**src/rtl/count_sequencer.sv**
```systemverilog
// Start/pause/restart count sequencer with terminal count and DONE-state display blink.
// Define COUNT_SEQUENCER_BCD_EN for a four-digit BCD count; the default build counts in binary.
module count_sequencer #(
  parameter logic [15:0] LIMIT       = 16'h9999,
  parameter int          BLINK_TICKS = 8
) (
  input  logic        clock,
  input  logic        reset,
  input  logic        tick,
  input  logic        trig,
  input  logic        mode,
  input  logic        start,
  input  logic        clr,
  output logic [15:0] count,
  output logic        running,
  output logic        done,
  output logic        blank
);

  // state | meaning
  // IDLE  | count held at 0, waiting for start
  // RUN   | advance events increment count
  // PAUSE | count frozen, start resumes
  // DONE  | count held at LIMIT, display blinks on tick

  localparam int BW = (BLINK_TICKS > 1) ? $clog2(BLINK_TICKS) : 1;
  localparam logic [BW-1:0] BLINK_LAST = BW'(BLINK_TICKS - 1);

  typedef enum logic [1:0] {
    IDLE  = 2'd0,
    RUN   = 2'd1,
    PAUSE = 2'd2,
    DONE  = 2'd3
  } state_t;

  state_t        state;
  logic          mode_q;
  logic          adv;
  logic [15:0]   count_inc;
  logic [BW-1:0] blink_cnt;

  function automatic logic [15:0] inc_count(input logic [15:0] v);
    logic [15:0] r;
`ifdef COUNT_SEQUENCER_BCD_EN
    logic       carry;
    logic [3:0] nib;
    r     = v;
    carry = 1'b1;
    for (int i = 0; i < 4; i++) begin
      nib = v[i*4 +: 4];
      if (carry) begin
        // an illegal digit above 9 rolls over like 9 so the count keeps moving
        if (nib >= 4'd9) begin
          r[i*4 +: 4] = 4'd0;
        end else begin
          r[i*4 +: 4] = nib + 4'd1;
          carry       = 1'b0;
        end
      end
    end
`else
    r = v + 16'd1;
`endif
    return r;
  endfunction

  // the switch is registered so a mode flip never looks like an advance
  assign adv       = mode_q ? trig : tick;
  assign count_inc = inc_count(count);

  always_ff @(posedge clock or negedge reset) begin
    if (!reset) begin
      state     <= IDLE;
      mode_q    <= 1'b0;
      count     <= 16'd0;
      running   <= 1'b0;
      done      <= 1'b0;
      blank     <= 1'b0;
      blink_cnt <= '0;
    end else begin
      mode_q <= mode;
      if (clr) begin
        state     <= IDLE;
        count     <= 16'd0;
        running   <= 1'b0;
        done      <= 1'b0;
        blank     <= 1'b0;
        blink_cnt <= '0;
      end else begin
        case (state)
          IDLE: begin
            if (start) begin
              state   <= RUN;
              running <= 1'b1;
            end
          end
          RUN: begin
            if (adv) begin
              count <= count_inc;
              if (count_inc == LIMIT) begin
                state     <= DONE;
                running   <= 1'b0;
                done      <= 1'b1;
                blank     <= 1'b0;
                blink_cnt <= '0;
              end else if (start) begin
                state   <= PAUSE;
                running <= 1'b0;
              end
            end else if (count == LIMIT) begin
              state     <= DONE;
              running   <= 1'b0;
              done      <= 1'b1;
              blank     <= 1'b0;
              blink_cnt <= '0;
            end else if (start) begin
              state   <= PAUSE;
              running <= 1'b0;
            end
          end
          PAUSE: begin
            if (start) begin
              state   <= RUN;
              running <= 1'b1;
            end
          end
          DONE: begin
            if (start) begin
              state     <= RUN;
              count     <= 16'd0;
              running   <= 1'b1;
              done      <= 1'b0;
              blank     <= 1'b0;
              blink_cnt <= '0;
            end else if (tick) begin
              // blink runs off the raw tick whatever the advance source is
              if (blink_cnt == BLINK_LAST) begin
                blank     <= ~blank;
                blink_cnt <= '0;
              end else begin
                blink_cnt <= blink_cnt + 1'b1;
              end
            end
          end
          default: begin
            state     <= IDLE;
            count     <= 16'd0;
            running   <= 1'b0;
            done      <= 1'b0;
            blank     <= 1'b0;
            blink_cnt <= '0;
          end
        endcase
      end
    end
  end

endmodule

```
**config.mk**
```make
export PLATFORM = asap7
export DESIGN_NAME = count_sequencer
export DESIGN_NICKNAME = d
export VERILOG_FILES = /design/src/rtl/count_sequencer.sv
export SDC_FILE = /design/constraint.sdc
export NUM_CORES = 1
export LEC_CHECK = 0
export ABC_CLOCK_PERIOD_IN_PS = 865
export BUFFER_PORTS_ARGS = -buffer_cell BUFx2_ASAP7_75t_R
export CORE_UTILIZATION = 35
export CORNER = TC
export CTS_CLUSTER_SIZE = 25
export DETAILED_ROUTE_END_ITERATION = 7
export SYNTH_ARGS = -nofsm -noshare
export SYNTH_HDL_FRONTEND = slang
export SYNTH_SLANG_ARGS = --single-unit
```
**constraint.sdc**
```tcl
# times in ps, capacitances in fF
create_clock -name clock -period 865 [get_ports clock]
set_clock_uncertainty 10 [all_clocks]
set_input_delay 216.25 -clock clock [delete_from_list [all_inputs] [get_ports clock]]
set_output_delay 216.25 -clock clock [all_outputs]
set_load 1 [all_outputs]
```
==> results of run 1 <==
## logic make-up after synthesis
family                    count (synthesis)  share of synthesized area
AOI/OAI and AO/OA                        60                     0.2553
xor gates and xnor gates                  3                    0.01937
buffers and inverters                    40                    0.08685
DFF                                      25                     0.3815
other                                     1                   0.001761
and+or+nand+nor                          66                     0.2553
## synth_stat cells, types with 2 or more instances
cell type / number
XNOR2x2: 3
AND4x1: 3
INVx1: 30
OR5x1: 6
AO32x1: 5
BUFx2: 8
OAI21x1: 16
OR4x1: 5
NOR2x1: 9
NAND2x1: 11
AND2x2: 7
OR4x2: 2
OA21x2: 5
AO21x1: 27
AOI21x1: 2
DFFASRHQNx1: 25
OR3x1: 11
AND3x1: 4
OR2x2: 3
## cell type report
cell class | instances | area (um2)
fill | 368 | 38.88
multi-input combinational | 129 | 13.17
sequential | 25 | 9.477
timing repair buffer | 25 | 1.823
tap | 60 | 1.750
inverter | 30 | 1.312
tie | 25 | 1.094
clock buffer | 4 | 0.2916
## where the power goes
| group | internal, mW | switching, mW |
|---|---|---|
| Combinational | 0.00565 | 0.00792 |
| Clock | 0.00474 | 0.0103 |
| Sequential | 0.0224 | 0.00330 |
| Total | 0.0328 | 0.0215 |
## metrics by stage
stage               utilization  setup WS (ps)
floorplan                     -          433.2
detailed placement       0.4222          350.7
global route             0.4265          396.5
finish                   0.4265          409.2
CTS                      0.4265          408.5
global placement         0.4222          357.3
## worst max path at each step
stage,to,cells after the start,start
finish,count[13],8,tick
global route,count[13],8,tick
CTS,count[13],8,tick
detailed placement,count[13],8,tick
global placement,count[13],8,tick
floorplan,running,7,tick
## registers in the layout (all words and copies together) (netlist names)
name	cells
mode_q	1
state	2
blink_cnt	3
blank	1
running	1
count	16
done	1
## worst register-to-register path, stage by stage, from the launching register on
cell and delay [ps]:
DFFASRHQNx1 95, OR5x1 64, OR3x1 44, OR5x1 60
AO21x1 27, OA33x2 40, AO21x1 28, OA211x2 39
## metal layers
metal,share of wire,GRT usage,vias up
M1,-,-,744
M4,0.071,0.01220,17
M2,0.40,0.1358,1035
M7,0,0,-
M6,0,0,0
M5,0.037,0.01922,0
M3,0.49,0.1125,87
==> impl_metrics.csv, run 1 <==
group,metric,value,unit
logic_synthesis,ys_warn_count,1,
power_and_ir_drop,irDropWorstVdd,0.0007142,V
global_routing,grt-ovfl-total,0,
final_layout,diodes,0,
die,ios,26,
clocking,cts_buffers,3,
detailed_routing,drt-total-wl,491,um
die,fp.dieH,10.43,um
final_layout,nets,246,
critical_path,crit_buf_inv,1,
die,num_rows,30,
timing,fin_worst_hold_slack,46.54,ps
clocking,postCtsSetupRepairBufs,0,
detailed_routing,wl_m4,35,um
detailed_routing,drt-m2-wl,196,um
place,hpwl,366.5,um
timing,fmax,2194,MHz
detailed_routing,dr_total_vias,1883,
detailed_routing,dr_wl_m3,241,um
logic_synthesis,syn-instance-count,195,
critical_path,critPathRequiredTime,890,ps
critical_path,crit_type,"in -> reg",
hold_path,hold_path_end,"blank",
global_routing,first_global_vias,1722,
clocking,clock-sinks,25,
hold_path,hp-start,"blank",
timing,fin_tns_setup,0,ps
critical_path,reg2reg_to,"running",
critical_path,worstPathCellList,"BUFx2 > AND2x2 > AO21x1 > OA21x2 > AO21x1 > NAND2x1 > OR4x2 > NAND2x1",
clocking,clk_pin_slew_worst_paths,41,ps
power_and_ir_drop,total_leakage_power,20.12,nW
logic_synthesis,ys.flop_type,"DFFASRHQNx1",
logic_synthesis,ys_async_sr_fraction,1.000,
clocking,htree_levels,1,
timing,hold_violations,0,
power_and_ir_drop,p_total,54.37,uW
timing,max_slew_margin,0.4844,
die,initial_utilization,0.3664,
clocking,cts-hold-fix-buffers,0,
clocking,clock_path_buffers,2,
final_layout,instances_no_fill,298,
logic_synthesis,synth.top_cell.area_share,0.3815,
place,port_buffers,25,
clocking,clk_latency,51,ps
place,gp_congestion,0.5220,
global_routing,grt_first_pass_wirelength,816,um
flow_run,maxCapViolCount,0,
place,postPlaceCellArea,28.62,um2
final_layout,layout-drive-gt1-share,0.2227,
clocking,cts_tree,"built",
power_and_ir_drop,p_per_area,1880,nW/um2
critical_path,critPathMaxStageDelay,58,ps
die,die_w,10.43,um
global_routing,grt_max_degree,26,
logic_synthesis,yosysSeqAreaShare,0.3815,
logic_synthesis,synth_cell_types,32,
hold_path,hp-class,"reg -> reg",
logic_synthesis,syn_area,24.84,um2
final_layout,final_common_cell,"INVx1",
logic_synthesis,synth_area_leaders,"DFFASRHQNx1 38%, AO21x1 9.5%, OAI21x1 7.5%",
detailed_routing,routedWlPerCell,1.648,um
critical_path,arrival,481,ps
detailed_routing,drcViolationCount,0,
timing,setup_viol,0,
final_layout,fin_area,28.91,um2
clocking,cts.repair.resized,0,
final_layout,final_cell_mix,"30 x INVx1, 29 x BUFx2, 27 x AO21x1, 25 x DFFASRHQNx1, 25 x TIEHIx1",
clocking,cts_root_buffer,"BUFx2",
critical_path,cp-end-kind,"register",
detailed_routing,vias_per_cell,6.319,
logic_synthesis,syn_avg_cell_area,0.1274,um2
critical_path,reg2reg_slack,455,ps
critical_path,reg2reg_from,"count[6]",
timing,min_period_over_period,0.5270,
detailed_routing,ant_nets,0,
logic_synthesis,synth_seq_cells,25,
final_layout,areaGrowthSynthToFinish,16.37,%
critical_path,cpLargestDelayFamily,"simple AND/OR/NAND/NOR gates",
timing,fin_crit,455.8,ps
critical_path,slowest_stage,"OR4x2",
global_routing,grt_util_all_layers,0.05748,
die,dieArea,108.7,um2
detailed_routing,drt-initial-drc-count,36,
timing,tightest_slew,165.0,ps
hold_path,min_path_cells,1,
critical_path,path_max_fanout,13,
outcome,status,"complete, no violations",
critical_path,start_kind,"input pin",
timing,finalMaxSlewViolations,0,
timing,rsz0062_at_grt,"false",
critical_path,r2r.worst_path.cells,7,
place,place_inst,294,
logic_synthesis,synth_top_cell_by_area,"DFFASRHQNx1",
die,core_area,67.80,um2
detailed_routing,dr.pass1.iters,3,
Note: power is estimated with default switching activity, not from simulation.
==> run 2, diff against run 1 <==
- ABC_AREA: default -> 1
- ABC_CLOCK_PERIOD_IN_PS: 865 -> 480
- clock period: 865 -> 480 ps (I/O delays scaled with it)
==> impl_metrics.csv, run 2 <==
group,metric,value,unit
final_layout,nets,276,
critical_path,crit_buf_inv,0,
clocking,clk_pin_slew_worst_paths,49,ps
die,die_w,11.04,um
timing,fmax,2556,MHz
logic_synthesis,ys.flop_type,"DFFASRHQNx1",
final_layout,fin_util,0.4195,
die,core_area,79.87,um2
critical_path,crit_type,"reg -> reg",
die,fp.dieH,11.04,um
critical_path,slowest_stage,"DFFASRHQNx1",
global_routing,first_global_vias,1884,
place,port_buffers,25,
clocking,clock-sinks,25,
die,num_rows,33,
logic_synthesis,syn-instance-count,217,
final_layout,largest-register,"count",
critical_path,reg2reg_slack,89,ps
critical_path,path_max_fanout,7,
logic_synthesis,synth_seq_cells,25,
timing,fin_crit,391.2,ps
timing,setup_slack,88.76,ps
clocking,clock_path_buffers,2,
hold_path,hp-class,"in -> reg",
final_layout,final_common_cell,"INVx1",
logic_synthesis,ys_warn_count,1,
critical_path,cp-end-kind,"register",
timing,fin_tns_setup,0,ps
logic_synthesis,ys_async_sr_fraction,1.000,
timing,max_slew_margin,0.6357,
clocking,cts-hold-fix-buffers,0,
timing,setup_viol,0,
clocking,clk_latency,54,ps
clocking,cts_buffers,3,
critical_path,arrival,421,ps
power_and_ir_drop,irDropWorstVdd,0.0008116,V
logic_synthesis,synth_top_cell_by_area,"DFFASRHQNx1",
logic_synthesis,yosysMostFrequentCell,"INVx1",
clocking,cts_root_buffer,"BUFx2",
critical_path,cpLargestDelayFamily,"simple AND/OR/NAND/NOR gates",
final_layout,largest_reg_flops,16,
timing,finalMaxSlewViolations,0,
timing,rsz0062_at_grt,"false",
clocking,cts.repair.resized,0,
detailed_routing,dr_total_vias,1948,
die,ios,26,
logic_synthesis,synth_common_cells,"36 x INVx1, 28 x NOR2x1, 25 x DFFASRHQNx1",
logic_synthesis,synth_cell_types,31,
final_layout,final_cell_mix,"36 x INVx1, 28 x NOR2x1, 28 x BUFx2, 25 x DFFASRHQNx1, 25 x TIEHIx1",
global_routing,grt_max_degree,26,
detailed_routing,vias_per_cell,5.832,
logic_synthesis,synth_area_leaders,"DFFASRHQNx1 33%, NOR2x1 8.6%, XOR2x2 7.8%",
final_layout,fillCellCount,447,
flow_run,maxCapViolCount,0,
final_layout,multi_input_area,17.04,um2
detailed_routing,dr.pass1.iters,2,
logic_synthesis,syn_avg_cell_area,0.1318,um2
critical_path,start_kind,"register",
critical_path,worstPathCellList,"NOR2x1 > NAND3x1 > NOR2x1 > XOR2x2 > NAND2x1 > NOR2x1 > NAND2x2 > OAI21x1 > NAND2x2 > OAI21x1 > NAND2x2",
clocking,postCtsSetupRepairBufs,0,
place,gp_congestion,0.5102,
final_layout,areaGrowthSynthToFinish,17.13,%
die,initial_utilization,0.3582,
final_layout,seq_area,9.477,um2
logic_synthesis,synth.top_cell.area_share,0.3313,
detailed_routing,drt-total-wl,541,um
timing,tightest_slew,116.6,ps
place,pre_cts_slack,82.98,ps
logic_synthesis,syn_area,28.61,um2
outcome,status,"complete, no violations",
timing,min_period_over_period,0.8151,
detailed_routing,drcViolationCount,0,
die,dieArea,121.9,um2
logic_synthesis,yosysSeqAreaShare,0.3313,
place,hpwl,433.2,um
critical_path,critPathRequiredTime,510,ps
clocking,htree_levels,1,
detailed_routing,routedWlPerCell,1.620,um
timing,hold_violations,0,
final_layout,diodes,0,
detailed_routing,drt-initial-drc-count,75,
global_routing,grt_util_all_layers,0.05679,
detailed_routing,ant_nets,0,
power_and_ir_drop,total_leakage_power,23.94,nW
final_layout,layout-drive-gt1-share,0.2836,
clocking,cts_tree,"built",
timing,fin_worst_hold_slack,46.91,ps
final_layout,largestRegisters,"count x16, blink_cnt x3, state x2",
global_routing,grt-ovfl-total,0,
critical_path,critPathMaxStageDelay,101,ps
power_and_ir_drop,p_per_area,3001,nW/um2
global_routing,grt_first_pass_wirelength,901,um
==> run 2: cell count changes after synthesis, moves of 5 or more <==
cell     previous run  this run
AO21x1             27        10
NAND3x1             1         9
NOR2x2              0         5
OAI21x1            16        11
OR3x1              11         1
NAND2x2             0         6
XOR2x2              0        14
NAND2x1            11        20
BUFx2               8         2
AO22x1              0         5
INVx1              30        36
NOR2x1              9        28
OR5x1               6         0
==> run 2: path summary, 6_finish.rpt <==
kind | startpoint | endpoint | depth (start not counted)
max in group asynchronous | reset | count[5] | 1
worst min register to register | count[15] | count[15] | 1
worst max-delay path | count[4] | blank | 11
worst max register to register | count[4] | blank | 11
min in group asynchronous | reset | running | 1
worst min-delay path | mode | mode_q | 1
==> run 2: area by class of cell <==
class,count,share of cell area
tap,66,0.05744
multi-input combinational,149,0.5087
tie,25,0.03264
clock inverter,1,0.002611
clock buffer,3,0.006527
sequential,25,0.2829
inverter,39,0.05222
timing repair buffer,26,0.05701
==> run 2: report_power, final <==
group	switching, mW	internal (mW)	leakage, nW
Combinational	0.0181	0.0102	20.0
Clock	0.0208	0.00758	0.307
Sequential	0.00363	0.0402	3.68
Total	0.0425	0.0580	23.9
==> run 2: logic make-up after synthesis <==
group                     after synthesis  share of synthesized area
buffers and inverters                  42                    0.07136
xor gates and xnor gates               14                    0.07849
AOI/OAI and AO/OA                      45                     0.1789
DFF                                    25                     0.3313
and+or+nand+nor                        90                     0.3384
other                                   1                   0.001529
==> run 2: metrics by stage <==
stage          area (um2)  power [mW]  instances
2_1_floorplan       29.66     0.06629        241
4_1_cts             33.50      0.1018        334
3_5_place_dp        33.20     0.07389        330
3_3_place_gp        33.20     0.07383        330
5_1_grt             33.50      0.1050        334
6_report            33.50      0.1005        334
==> run 2: metal layers <==
| metal | global-route usage | wire (um) | vias up |
|---|---|---|---|
| M7 | 0 | 0 | - |
| M6 | 0 | 0 | 0 |
| M5 | 0.01126 | 10 | 0 |
| M4 | 0.01840 | 38 | 13 |
| M3 | 0.1135 | 263 | 74 |
| M2 | 0.1333 | 228 | 1088 |
| M1 | - | - | 773 |
==> run 3, diff against run 2 <==
- ABC_AREA: 1 -> 0
- ABC_CLOCK_PERIOD_IN_PS: 480 -> 375
- clock period: 480 -> 375 ps (I/O delays scaled with it)
==> impl_metrics.csv, run 3 (synthesized netlist as in run 1, its figures left out) <==
group,metric,value,unit
power_and_ir_drop,p_total,140.3,uW
clocking,clock-sinks,25,
detailed_routing,dr_wl_m3,244,um
timing,fin_crit,356.3,ps
place,port_buffers,25,
timing,max_slew_margin,0.6435,
detailed_routing,dr.pass1.iters,2,
power_and_ir_drop,power_frac_comb,0.288,
power_and_ir_drop,irDropWorstVdd,0.001307,V
final_layout,areaGrowthSynthToFinish,23.24,%
critical_path,crit_type,"reg -> reg",
clocking,cts_tree,"built",
final_layout,final_common_cell,"INVx1",
clocking,cts_buffers,3,
timing,setup_viol,0,
detailed_routing,vias_per_cell,6.215,
flow_run,maxCapViolCount,0,
final_layout,fillCellCount,376,
detailed_routing,routedWlPerCell,1.608,um
critical_path,cp-end-kind,"register",
detailed_routing,wl_m4,31,um
final_layout,fin_util,0.4516,
timing,min_period_over_period,0.9502,
clocking,clock_path_buffers,2,
die,ios,26,
place,pre_cts_slack,24.76,ps
global_routing,first_global_vias,1695,
critical_path,arrival,396,ps
clocking,cts-hold-fix-buffers,0,
place,hpwl,388.4,um
final_layout,largest_reg_flops,16,
power_and_ir_drop,p_clk_frac,0.318,
timing,tightest_slew,114.1,ps
die,die_w,10.43,um
final_layout,final_cell_mix,"30 x INVx1, 28 x BUFx2, 27 x AO21x1, 25 x DFFASRHQNx1, 25 x TIEHIx1",
critical_path,reg2reg_from,"count[9]",
clocking,clk_pin_slew_worst_paths,45,ps
critical_path,slowest_stage,"DFFASRHQNx1",
detailed_routing,dr_total_vias,1964,
die,dieArea,108.7,um2
hold_path,hp-class,"in -> reg",
power_and_ir_drop,switching_share,0.3723,
detailed_routing,ant_nets,0,
timing,hold_violations,0,
final_layout,diodes,0,
final_layout,layout-drive-gt1-share,0.2773,
detailed_routing,drt-m2-wl,217,um
timing,setup_slack,18.66,ps
critical_path,cp-startpoint,"count[9]",
final_layout,largestRegisters,"count x16, blink_cnt x3, state x2",
timing,rsz0062_at_grt,"false",
die,initial_utilization,0.3664,
global_routing,grt_util_all_layers,0.05699,
outcome,status,"complete, no violations",
die,fp.dieH,10.43,um
hold_path,hp-start,"mode",
global_routing,grt-ovfl-total,0,
detailed_routing,drt-total-wl,508,um
critical_path,cpLargestDelayFamily,"simple AND/OR/NAND/NOR gates",
power_and_ir_drop,p_sw,52.25,uW
detailed_routing,drt-initial-drc-count,27,
clocking,postCtsSetupRepairBufs,0,
power_and_ir_drop,p_per_area,4584,nW/um2
critical_path,start_kind,"register",
timing,fin_tns_setup,0,ps
clocking,clk_latency,51,ps
final_layout,instances_no_fill,316,
final_layout,fin_area,30.62,um2
critical_path,crit_buf_inv,0,
power_and_ir_drop,p_int,88.07,uW
critical_path,worstPathCellList,"OR5x1 > OR3x1 > OR5x1 > AO21x1 > OA33x2 > AO21x1 > OA211x2",
global_routing,grt_first_pass_wirelength,816,um
clocking,cts_root_buffer,"BUFx2",
clocking,htree_levels,1,
die,num_rows,30,
final_layout,nets,264,
power_and_ir_drop,total_leakage_power,23.50,nW
global_routing,grt_max_degree,26,
place,gp_congestion,0.5137,
die,core_area,67.80,um2
critical_path,path_max_fanout,3,
critical_path,critPathRequiredTime,415,ps
clocking,cts.repair.resized,0,
critical_path,critPathMaxStageDelay,72,ps
timing,fmax,2806,MHz
power_and_ir_drop,power_frac_seq,0.393,
timing,finalMaxSlewViolations,0,
final_layout,largest-register,"count",
detailed_routing,drcViolationCount,0,
place,place_inst,312,
place,postPlaceCellArea,30.20,um2
timing,fin_worst_hold_slack,24.29,ps
run 3: power groups by stage:
stage	logic [mW]	clock network (mW)	registers [mW]
6_report	0.0405	0.0447	0.0552
5_1_grt	0.0428	0.0478	0.0556
4_1_cts	0.0406	0.0456	0.0553
3_5_place_dp	0.0405	0	0.0572
3_3_place_gp	0.0405	0	0.0570
2_1_floorplan	0.0294	0	0.0571
run 3: final timing paths:
kind                           endpoint  slack (ps)  depth (start not counted)
max                             running          19                          7
min                              mode_q          24                          1
max reg2reg                     running          19                          7
min reg2reg                       blank          46                          1
max in group asynchronous  blink_cnt[1]         284                          1
min in group asynchronous     count[11]          42                          1
run 3: layer usage:
layer | vias up | global-route usage | part of all wire
M1 | 780 | - | -
M2 | 1081 | 0.1409 | 0.43
M3 | 87 | 0.1077 | 0.48
M4 | 16 | 0.01072 | 0.061
M5 | 0 | 0.01883 | 0.028
M6 | 0 | 0 | 0
M7 | - | 0 | 0
run 3: layout make-up:
class	instances	area, um2	share of cell area
multi-input combinational	129	13.17	0.4300
clock buffer	4	0.4228	0.01381
tap	60	1.750	0.05714
sequential	25	9.477	0.3095
timing repair buffer	43	3.397	0.1110
tie	25	1.094	0.03571
inverter	30	1.312	0.04286
run 3: worst reg2reg max path, stage by stage, from the launching register on:
cell and delay, ps:
DFFASRHQNx1 72, OR5x1 63, OR3x1 37, OR5x1 43
AO21x1 25, OA33x2 40, AO21x1 27, OA211x2 38
